$ cat config.mk
export PLATFORM = ihp-sg13g2
export DESIGN_NAME = pi_controller
export DESIGN_NICKNAME = d
export VERILOG_FILES = /design/src/rtl/pi_controller.sv
export SDC_FILE = /design/constraint.sdc
export NUM_CORES = 1
export LEC_CHECK = 0
export BUFFER_PORTS_ARGS = -buffer_cell sg13g2_buf_2
export CORE_AREA = 24 24 378 381
export CTS_BUF_LIST = sg13g2_buf_4
export DETAILED_ROUTE_END_ITERATION = 6
export DIE_AREA = 0 0 402 405
export GPL_ROUTABILITY_DRIVEN = 1
export SETUP_SLACK_MARGIN = 0.02
export SLEW_MARGIN = 20
export SYNTH_ARGS = -nofsm -noshare
export SYNTH_HDL_FRONTEND = slang
export SYNTH_SLANG_ARGS = --single-unit
export TNS_END_PERCENT = 5
$ cat constraint.sdc
create_clock -name clk -period 17.5 [get_ports clk]
set_input_delay 3.5 -clock clk [delete_from_list [all_inputs] [get_ports clk]]
set_output_delay 3.5 -clock clk [all_outputs]
set_load 0.03 [all_outputs]
$ cat src/rtl/pi_controller.sv
// Two-stage fixed-point PI regulator with saturated output and valid pulse.
// Optional anti-windup hold is enabled by defining PI_ANTI_WINDUP_EN.
module pi_controller #(
  parameter int WIDTH           = 10,
  parameter int FRACTIONAL_BITS = 8,
  parameter int ACC_WIDTH       = 24
) (
  input  logic                    clk,
  input  logic                    rst,
  input  logic                    in_valid,
  input  logic signed [WIDTH-1:0] setpoint,
  input  logic signed [WIDTH-1:0] feedback,
  input  logic signed [WIDTH-1:0] kp,
  input  logic signed [WIDTH-1:0] ki,
  input  logic signed [WIDTH-1:0] out_min,
  input  logic signed [WIDTH-1:0] out_max,
  input  logic                    integ_clr,
  output logic                    out_valid,
  output logic signed [WIDTH-1:0] u_out,
  output logic                    saturated
);

  localparam int PW = 2*WIDTH + 1;
  // Wide enough for integ + ki*e and for p + i_cand without overflow.
  localparam int SW = ((ACC_WIDTH > PW) ? ACC_WIDTH : PW) + 2;
  localparam logic signed [SW-1:0] ACC_MAX = {{(SW-ACC_WIDTH+1){1'b0}}, {(ACC_WIDTH-1){1'b1}}};
  localparam logic signed [SW-1:0] ACC_MIN = {{(SW-ACC_WIDTH+1){1'b1}}, {(ACC_WIDTH-1){1'b0}}};

  logic signed [WIDTH:0]     e_q, e_d;
  logic                      v1_q, v1_d;
  logic signed [ACC_WIDTH-1:0] integ_q, integ_d;
  logic                      out_valid_q, out_valid_d;
  logic signed [WIDTH-1:0]   u_out_q, u_out_d;
  logic                      sat_q, sat_d;

  logic signed [PW-1:0] kp_x, ki_x, e_x, p, ki_e;
  logic signed [SW-1:0] p_w, kie_w, integ_w, i_sum, i_cand_w, sum_w, raw;
  logic signed [SW-1:0] omax_w, omin_w;
  logic                 e_pos, e_neg, over, under, hold;

  always_comb begin
    v1_d = in_valid;
    e_d  = e_q;
    if (in_valid) begin
      e_d = {setpoint[WIDTH-1], setpoint} - {feedback[WIDTH-1], feedback};
    end
  end

  always_comb begin
    kp_x    = {{(PW-WIDTH){kp[WIDTH-1]}}, kp};
    ki_x    = {{(PW-WIDTH){ki[WIDTH-1]}}, ki};
    e_x     = {{(PW-WIDTH-1){e_q[WIDTH]}}, e_q};
    p       = kp_x * e_x;
    ki_e    = ki_x * e_x;
    p_w     = {{(SW-PW){p[PW-1]}}, p};
    kie_w   = {{(SW-PW){ki_e[PW-1]}}, ki_e};
    integ_w = {{(SW-ACC_WIDTH){integ_q[ACC_WIDTH-1]}}, integ_q};
    i_sum   = integ_w + kie_w;

    if (integ_clr) begin
      i_cand_w = '0;
    end else if (i_sum > ACC_MAX) begin
      i_cand_w = ACC_MAX;
    end else if (i_sum < ACC_MIN) begin
      i_cand_w = ACC_MIN;
    end else begin
      i_cand_w = i_sum;
    end

    sum_w  = p_w + i_cand_w;
    raw    = sum_w >>> FRACTIONAL_BITS;
    omax_w = {{(SW-WIDTH){out_max[WIDTH-1]}}, out_max};
    omin_w = {{(SW-WIDTH){out_min[WIDTH-1]}}, out_min};
    over   = raw > omax_w;
    under  = raw < omin_w;
    e_neg  = e_q[WIDTH];
    e_pos  = !e_q[WIDTH] && (e_q != '0);
`ifdef PI_ANTI_WINDUP_EN
    hold = (over && e_pos) || (under && e_neg);
`else
    hold = 1'b0;
`endif
  end

  always_comb begin
    out_valid_d = v1_q;
    u_out_d     = u_out_q;
    sat_d       = sat_q;
    integ_d     = integ_q;
    if (v1_q) begin
      // Upper clamp wins so inverted limits still give a defined result.
      if (over) begin
        u_out_d = out_max;
        sat_d   = 1'b1;
      end else if (under) begin
        u_out_d = out_min;
        sat_d   = 1'b1;
      end else begin
        u_out_d = raw[WIDTH-1:0];
        sat_d   = 1'b0;
      end
      if (!hold) begin
        integ_d = i_cand_w[ACC_WIDTH-1:0];
      end
    end
    if (integ_clr) begin
      integ_d = '0;
    end
  end

  always_ff @(posedge clk) begin
    if (rst) begin
      e_q         <= '0;
      v1_q        <= 1'b0;
      integ_q     <= '0;
      out_valid_q <= 1'b0;
      u_out_q     <= '0;
      sat_q       <= 1'b0;
    end else begin
      e_q         <= e_d;
      v1_q        <= v1_d;
      integ_q     <= integ_d;
      out_valid_q <= out_valid_d;
      u_out_q     <= u_out_d;
      sat_q       <= sat_d;
    end
  end

  assign out_valid = out_valid_q;
  assign u_out     = u_out_q;
  assign saturated = sat_q;

endmodule

==> key figures, run 1 <==
Run status
  – Status: complete, no violations

Timing
  – Post-route setup TNS: 0 ns
  – Number of max-slew violations in the final report: 0
  – Final hold violation count: 0
  – Max-fanout violation count: 0
  – FMAX: slightly below 0.09 GHz
  – Min cycle time layout: roughly 11 ns
  – Max_slew headroom: 0.804
  – RSZ-0062 raised after global routing: no
  – Setup-failing EPs final: 0
  – Worst slew pin tran: 0.492 ns
  – Tcrit/Tclk final: 0.653
  – Setup Skew: between 0.015 and 0.02 ns

Logic synthesis
  – Mean Syn Cell Area: approximately 11 sq um
  – Post-Syn Area: between 0.03 and 0.04 sq mm
  – Yosys top cell area share: 0.164
  – Dominant synthesized flop cell: dfrbpq_1
  – Register bit total from synthesis: between 40 and 50
  – Post-Synthesis Cells: around 3400
  – Most area-hungry cell type in the Yosys netlist: xnor2_1
  – Synth cell count leaders: nand2_1, xnor2_1, o21ai_1
  – Netlist cell types: 43
  – Synth Warn #: 1
  – Most common cell in the synthesized netlist: nand2_1
  – Sequential-to-total area share from yosys stat: 0.0631
  – Top cells by area, synth: xnor2_1, nand2_1, o21ai_1

Global routing
  – Number of global-route vias before repair: ~21000
  – Largest net degree at the start of global routing: 9
  – Tot GR Track Use: 0.0646
  – GRT overflow: 0
  – Initial antenna violation count: 1
  – First-pass GRT wire length: ~130000 microns

Floorplan
  – Rows: 93
  – I/O pins: 76
  – Core ar.: about 0.12 sq mm
  – TAP cells: 0
  – Die height: 405 microns
  – Starting Density: 0.300
  – Die Wd: 402 microns
  – Die area: 0.163 sq mm

CTS
  – Root buf cell: buf_4
  – Clock Latency Late Sink: 0.26 ns
  – H-tree levels: 3
  – # clock sinks: between 40 and 50
  – CTS tree: done
  – Max Root-Sink Buffers: 2
  – Post-CTS Setup Inserts: 0
  – CTS Buf Count: 9
  – Clk slew on worst S/H paths: around 0.060 ns
  – Cts repair resizes: 0
  – CTS Hold Buffers Added: 0

Placed design
  – HPWL Detailed: ~71000 microns
  – Final Wtd Congestion: 0.504
  – I/O Buffers: 75

Layout
  – # nets final: 3449
  – Ant diodes: 0
  – Area grow syn2layout: -4.50%
  – Post-layout util: 0.286
  – Fraction of layout cells with a size suffix above 1: 0.0455

Setup path
  – Crit-path most repeated cell: o21ai_1
  – CP max-delay cell: a221oi_1
  – WS Path Type: input pin to register
  – Crit path capture type: register
  – Worst-path fanout max: 8
  – Worst R2R Setup Slack: slightly below 9 ns
  – Required time of the critical path: approximately 18 ns
  – Worst path arrival time: roughly 12 ns
  – Slowest cell delay on critical path: around 0.43 ns
  – Startpoint Class: input pin

Drt
  – Wire length per cell: around 25 microns
  – Vias: 22034
  – DRT Pass-1 Iters: 5
  – 1st-iter DRT viols: roughly 1500
  – Routed wire length: around 83000 microns
  – Vias per cell: 6.51
  – Antenna Nets Post-Route: 0
  – DR DRC count: 0

Job
  – Max-Cap Viols: 0

Min path
  – Hold Path Class: register to register
==> critical path: cells and delay by family <==
kind	cells	cell delay, ns
simple gates	16	2.32
compound gates	18	3.17
xor+xnor	5	1.02
buf+inv	6	1.03
mux	3	0.53
==> logic make-up (layout without fill, tap and decap cells) <==
group	after synthesis	count (layout)	synth area share
buffers and inverters	501	395	0.131
and+or+nand+nor	1445	1445	0.335
AOI/OAI and AO/OA	850	850	0.233
DFF	48	48	0.0631
other	1	48	0.000195
muxes	46	46	0.0229
xor gates and xnor gates	551	551	0.215
==> per-stage QoR <==
| step | setup slack [ns] | cell area (sq um) | cells | hold slack, ns |
|---|---|---|---|---|
| after floorplan | 7.94 | 37600 | 3489 | 0.302 |
| after global placement | 5.99 | 35400 | 3374 | 0.296 |
| after detailed placement | 5.94 | 35400 | 3374 | 0.299 |
| after CTS | 6.20 | 35600 | 3383 | 0.317 |
| after global routing | 5.28 | 35600 | 3383 | 0.328 |
| final | 6.07 | 35600 | 3383 | 0.316 |
==> cell type report <==
type | count | area, sq um
multi-input combinational | 2892 | 30000
timing repair buffer | 257 | 2000
fill | 8769 | 88800
inverter | 129 | 711
tie | 48 | 348
clock buffer | 9 | 131
sequential | 48 | 2350
==> routing by layer <==
layer   track usage  wire length (microns)  vias up
Metal1            -                      -    11280
Metal2        0.162                  43700    10029
Metal3        0.100                  34900      707
Metal4      0.00137                   4650       18
Metal5            0                    154        -
==> sequential cells by signal (all words and copies together), names as in the netlist <==
register,count
out_valid,1
out_valid_d,1
saturated,1
e_q,11
integ_q,24
u_out,10
==> final timing paths <==
| path | depth (start not counted) | to | start |
|---|---|---|---|
| min | 2 | u_out[8] | u_out[8] |
| min reg2reg | 2 | u_out[8] | u_out[8] |
| max | 48 | u_out[4] | ki[6] |
| max reg2reg | 49 | u_out[4] | e_q[9] |
==> layout by cell type, fill, tap and decap left out, drive strengths merged, types with 22 or more instances in the layout <==
cell type,count
and2,125
nand2b,104
o21ai,337
xor2,131
a221oi,58
nor2b,61
nand4,50
or3,22
buf,266
a22oi,81
nand3b,28
xnor2,420
nand2,438
nor2,317
tiehi,48
or2,67
a21oi,275
nor3,71
nand3,88
mux2,45
a21o,99
inv,129
and3,23
dfrbpq,48
nor4,27
Power of run 1 is not shown: default switching activity piles up to over one toggle a cycle in this logic, so the estimate is an artifact.
==> inputs of run 2 (changes only) <==
Clock period 17.5 ns to 11.1 ns, I/O delays scaled along.
==> run 2 against run 1 <==
  * First-iteration DRC count shrank 3.5%
  * Wire length increased by 0.29%
  * Die area is the same
  * Non-clock buffer count rose by 1
  * Hold slack improved by 0.0011 ns
  * Sequential share of layout area hardly changed
  * Cell area about the same
  * Cell count hardly changed
  * Critical path depth is 1 lower
  * Flip-flop and latch count did not move
  * Critical path type unchanged
  * Clock skew increased by 0.0056 ns
==> key figures, run 2 (same netlist as run 1, synthesis figures left out) <==
Floorplan
  – Die height: 405 microns (unchanged)
  – Core ar.: 0.124 sq mm (unchanged)
  – Starting Density: 0.300 (unchanged)
  – Rows: 93 (unchanged)
  – TAP cells: 0 (unchanged)
  – Die area: 0.163 sq mm (unchanged)
  – I/O pins: 76 (unchanged)
  – Die Wd: 402 microns (unchanged)

Layout
  – Ant diodes: 0 (unchanged)
  – # nets final: 3450 (+0.029%)
  – Fill count: 8850 (+0.92%)
  – Multi-input logic area: 0.0300 sq mm (unchanged)
  – Most common cell after layout, fill and taps aside: nand2_1
  – Area grow syn2layout: -4.48% (about the same)
  – Max reg flops: 24 (unchanged)
  – Fraction of layout cells with a size suffix above 1: 0.0455 (about the same)
  – Register area: 0.00235 sq mm (unchanged)
  – Most frequent cells in the layout: nand2_1, xnor2_1, o21ai_1
  – Most flops, register: integ_q

Drt
  – WL Metal2: 44100 microns (+0.85%)
  – Vias: 21876 (-0.72%)
  – 1st-iter DRT viols: 1423 (-3.5%)
  – DRT Pass-1 Iters: 5 (unchanged)
  – WL Metal3: 34600 microns (-0.84%)
  – DR DRC count: 0 (unchanged)
  – Vias per cell: 6.46 (-0.75%)
  – Metal4 WL: 4920 microns (+5.7%)
  – Antenna Nets Post-Route: 0 (unchanged)
  – Routed wire length: 83600 microns (+0.29%)
  – Wire length per cell: 24.7 microns (+0.26%)

CTS
  – CTS Buf Count: 9 (unchanged)
  – Clk slew on worst S/H paths: 0.05 ns (about the same)
  – Clock Latency Late Sink: 0.27 ns (about the same)
  – CTS tree: done
  – Max Root-Sink Buffers: 2 (unchanged)
  – CTS Hold Buffers Added: 0 (unchanged)
  – Cts repair resizes: 0 (unchanged)
  – # clock sinks: 48 (unchanged)
  – H-tree levels: 3 (unchanged)
  – Post-CTS Setup Inserts: 0 (unchanged)
  – Root buf cell: buf_4

Setup path
  – Worst R2R Setup Slack: 2.63 ns (-6.15 ns)
  – Crit-path most repeated cell: o21ai_1
  – Slowest cell delay on critical path: 0.43 ns (about the same)
  – Reg2reg end: u_out[4]
  – Worst-path fanout max: 8 (unchanged)
  – FF-to-FF path depth: 45 (-8.2%)
  – Required time of the critical path: 11.24 ns (-6.39 ns)
  – Crit path capture type: register
  – Worst path arrival time: 10.24 ns (-1.32 ns)
  – CP max-delay cell: a221oi_1
  – WS Path Type: input pin to register
  – Startpoint Class: input pin
  – Reg2Reg Launch Point: e_q[10]

Global routing
  – Gr busiest metal: Metal2
  – Tot GR Track Use: 0.0648 (+0.000149)
  – Number of global-route vias before repair: 20543 (-0.49%)
  – Metal4 GRT Util: 0.00257 (+0.00119)
  – First-pass GRT wire length: 130000 microns (-0.26%)
  – GRT overflow: 0 (unchanged)
  – GR Util Metal2: 0.165 (+0.00285)
  – Metal3 usage: 0.0977 (-0.00275)
  – Largest net degree at the start of global routing: 9 (unchanged)
  – Initial antenna violation count: 1 (unchanged)

Placed design
  – I/O Buffers: 75 (unchanged)
  – HPWL Detailed: 71200 microns (about the same)
  – Pre-CTS WS: 0.872 ns (-5.07 ns)
  – Final Wtd Congestion: 0.495 (-1.7%)

Min path
  – Hold path depth: 2 (unchanged)
  – Hold Path Class: register to register
  – Hold endpoint: u_out[3]
  – Hold Startpoint: u_out[3]

Timing
  – RSZ-0062 raised after global routing: no
  – Number of max-slew violations in the final report: 0 (unchanged)
  – Max-fanout violation count: 0 (unchanged)
  – FMAX: between 0.09 and 0.1 GHz
  – Worst slew pin tran: 0.489 ns (-0.00326 ns)
  – Final hold violation count: 0 (unchanged)
  – Post-route setup TNS: 0 ns (unchanged)
  – Setup Skew: 0.0207 ns (+0.00562 ns)
  – Setup-failing EPs final: 0 (unchanged)
  – Tcrit/Tclk final: 0.910
  – Final worst slack: 1.00 ns (-5.07 ns)
  – Min cycle time layout: about 10 ns
  – Max_slew headroom: 0.805 (+0.00130)

Run status
  – Status: complete, no violations

Job
  – Max-Cap Viols: 0 (unchanged)
run 2: changes by cell type in the layout (fill, tap and decap cells not counted), sizes merged:
| cell | delta |
|---|---|
| buf | +1 |
run 2: final cells by class:
class | count | area share
multi-input combinational | 2892 | 0.844
sequential | 48 | 0.0661
tie | 48 | 0.00979
inverter | 129 | 0.0200
clock buffer | 9 | 0.00367
timing repair buffer | 258 | 0.0565
run 2: metal layers:
layer / vias to the layer above / part of all wire
Metal1: 11302 / -
Metal3: 660 / 0.41
Metal2: 9902 / 0.53
Metal5: - / 0.00060
Metal4: 12 / 0.059
run 2: metrics by stage:
stage / instance area (sq um) / utilization / hold slack [ns] / cells
final: 35600 / 0.286 / 0.317 / 3384
after global routing: 35600 / 0.286 / 0.351 / 3384
after CTS: 35600 / 0.286 / 0.322 / 3384
after detailed placement: 35400 / 0.285 / 0.304 / 3375
after global placement: 35400 / 0.285 / 0.294 / 3375
after floorplan: 37600 / - / 0.302 / 3489
run 2: how the worst max path moves through the flow:
stage           from       end  slack, ns
5_1_grt        ki[1]  u_out[3]       0.29
3_5_place_dp   ki[1]  u_out[4]       0.87
6_report       ki[1]  u_out[4]       1.00
4_1_cts        ki[1]  u_out[4]       1.15
3_3_place_gp   ki[1]  u_out[4]       1.01
2_1_floorplan  ki[6]  u_out[5]       2.82
run 2: critical path: cells and delay by family:
kind / cells / cell delay [ns]
xor+xnor: 4 / 0.73
compound gates: 21 / 3.59
simple gates: 15 / 2.54
mux: 2 / 0.30
buf+inv: 5 / 0.85
Power of run 2 is left out for the same reason.
==> inputs of run 3 (changes only) <==
--- a/config.mk
+++ b/config.mk
@@ -7,8 +7,8 @@
 export LEC_CHECK = 0
 export BUFFER_PORTS_ARGS = -buffer_cell sg13g2_buf_2
-export CORE_AREA = 24 24 378 381
+export CORE_AREA = 22 22 376 379
 export CTS_BUF_LIST = sg13g2_buf_4
 export DETAILED_ROUTE_END_ITERATION = 6
-export DIE_AREA = 0 0 402 405
+export DIE_AREA = 0 0 398 401
 export GPL_ROUTABILITY_DRIVEN = 1
 export SETUP_SLACK_MARGIN = 0.02
==> constraint.sdc (replaced) <==
create_clock -name clk -period 11.1 [get_ports clk]
set_input_delay 2.22 -clock clk [delete_from_list [all_inputs] [get_ports clk]]
set_output_delay 2.22 -clock clk [all_outputs]
set_load 0.005 [all_outputs]
==> run 3 against run 2 <==
  * First-iteration DRC count is 11% lower
  * Cell area unchanged
  * Clock skew increased by 0.0025 ns
  * Sequential share of layout area is the same
  * Flip-flop and latch count stayed put
  * Global-route usage is 0.084 points higher
  * Critical path depth grew 2
  * Setup slack got worse by 0.068 ns
  * Non-clock buffer count stayed put
  * Utilization is 0.30 points lower
  * Count of clock-buffer cells in the layout stayed put
==> key figures, run 3 (same netlist as run 1, synthesis figures left out) <==
Placed design
  – Final Wtd Congestion: 0.493 (-0.40%)
  – HPWL Detailed: 70400 microns (-1.2%)
  – Placed inst area: 0.0354 sq mm (unchanged)
  – I/O Buffers: 75 (unchanged)

Timing
  – Min cycle time layout: 10.17 ns (+0.0684 ns)
  – Number of max-slew violations in the final report: 0 (unchanged)
  – Worst slew pin tran: 0.516 ns (+0.0272 ns)
  – Max_slew headroom: 0.794 (-0.0108)
  – Final hold violation count: 0 (unchanged)
  – Setup Skew: 0.0232 ns (+0.00249 ns)
  – Setup-failing EPs final: 0 (unchanged)
  – Post-route setup TNS: 0 ns (unchanged)
  – Max-fanout violation count: 0 (unchanged)
  – FMAX: 0.0984 GHz (-0.67%)
  – Tcrit/Tclk final: 0.916 (+0.00616)
  – RSZ-0062 raised after global routing: no

Global routing
  – First-pass GRT wire length: 129000 microns (-0.77%)
  – Initial antenna violation count: 1 (unchanged)
  – Number of global-route vias before repair: 20464 (-0.38%)
  – GRT overflow: 0 (unchanged)
  – Largest net degree at the start of global routing: 9 (unchanged)
  – Tot GR Track Use: 0.0656 (+0.000838)

Min path
  – Hold path depth: 2 (unchanged)
  – Hold Path Class: register to register

Setup path
  – CP max-delay cell: a221oi_1
  – Worst path top cell family by delay: compound AO/OA/AOI/OAI gates
  – Startpoint Class: input pin
  – Crit-path most repeated cell: xnor2_1
  – Crit path capture type: register
  – Worst setup endpoint: u_out[4]
  – Reg2reg end: u_out[4]
  – Worst-path fanout max: 8 (unchanged)
  – WS Path Type: input pin to register
  – CP Launch Point: ki[7]
  – Worst R2R Setup Slack: 2.29 ns (-0.34 ns)
  – FF-to-FF path depth: 47 (+4.4%)
  – Worst path bufs/invs: 7 (+2)
  – Reg2Reg Launch Point: e_q[10]
  – Worst path arrival time: 10.32 ns (+0.08 ns)
  – Instance count on the critical path: 49 (+4.3%)
  – Required time of the critical path: 11.25 ns (about the same)
  – Slowest cell delay on critical path: 0.48 ns (+0.05 ns)

Run status
  – Status: complete, no violations

CTS
  – Max Root-Sink Buffers: 2 (unchanged)
  – # clock sinks: 48 (unchanged)
  – Root buf cell: buf_4
  – Clk slew on worst S/H paths: 0.05 ns (about the same)
  – CTS Buf Count: 9 (unchanged)
  – CTS tree: done
  – Cts repair resizes: 0 (unchanged)
  – H-tree levels: 3 (unchanged)
  – Post-CTS Setup Inserts: 0 (unchanged)
  – CTS Hold Buffers Added: 0 (unchanged)
  – Clock Latency Late Sink: 0.28 ns (about the same)

Drt
  – Routed wire length: 82900 microns (-0.82%)
  – Vias per cell: 6.48 (+0.17%)
  – Vias: 21914 (+0.17%)
  – DR DRC count: 0 (unchanged)
  – 1st-iter DRT viols: 1260 (-11%)
  – Wire length per cell: 24.5 microns (-0.82%)
  – DRT Pass-1 Iters: 5 (unchanged)
  – Antenna Nets Post-Route: 0 (unchanged)

Layout
  – Most common cell after layout, fill and taps aside: nand2_1
  – Area grow syn2layout: -4.48% (unchanged)
  – Fraction of layout cells with a size suffix above 1: 0.0455 (unchanged)
  – Most frequent cells in the layout: nand2_1, xnor2_1, o21ai_1
  – Max reg flops: 24 (unchanged)
  – # nets final: 3450 (unchanged)
  – Post-layout util: 0.283 (-0.00304)
  – Ant diodes: 0 (unchanged)
  – Post-route cell area: 0.0356 sq mm (unchanged)
  – Most flops, register: integ_q

Job
  – Max-Cap Viols: 0 (unchanged)

Floorplan
  – Die height: 401 microns (-0.99%)
  – Starting Density: 0.296 (-0.00319)
  – Die Wd: 398 microns (-1.0%)
  – Core ar.: 0.126 sq mm (+1.1%)
  – Die area: 0.160 sq mm (-2.0%)
  – TAP cells: 0 (unchanged)
  – I/O pins: 76 (unchanged)
  – Rows: 94 (+1.1%)
[run 3: how the worst min path moves through the flow]
stage,start,endpoint,slack [ns]
2_1_floorplan,u_out[3],u_out[3],0.29
3_3_place_gp,u_out[8],u_out[8],0.30
3_5_place_dp,u_out[3],u_out[3],0.30
4_1_cts,u_out[3],u_out[3],0.32
5_1_grt,u_out[3],u_out[3],0.34
6_report,u_out[3],u_out[3],0.31
[run 3: cell type report]
cell class | instances | area, sq um
clock buffers | 9 | 131
fillers | 8964 | 90100
inverters | 129 | 711
multi-input cells | 2892 | 30000
flip-flops and latches | 48 | 2350
tie cells | 48 | 348
repair buffers | 258 | 2010
[run 3: routing by layer]
| layer | track usage | wire, microns |
|---|---|---|
| Metal2 | 0.172 | 44900 |
| Metal3 | 0.0963 | 33500 |
| Metal4 | 0.00222 | 4360 |
| Metal5 | 0 | 138 |
[run 3: worst register-to-register path, delay by kind of cell, from the launching register on]
family / cells / stage delay (ns)
simple gates: 13 / 1.96
mux: 2 / 0.31
compound gates: 18 / 3.10
buf+inv: 5 / 1.05
xor+xnor: 9 / 1.92
flops: 1 / 0.36
[run 3: through the flow]
step	worst slack (ns)	cells	hold slack, ns
after global routing	0.153	3384	0.339
after global placement	0.898	3375	0.300
after CTS	1.04	3384	0.316
after floorplan	2.82	3489	0.290
after detailed placement	0.765	3375	0.298
final	0.933	3384	0.311
Power of run 3 is left out for the same reason.
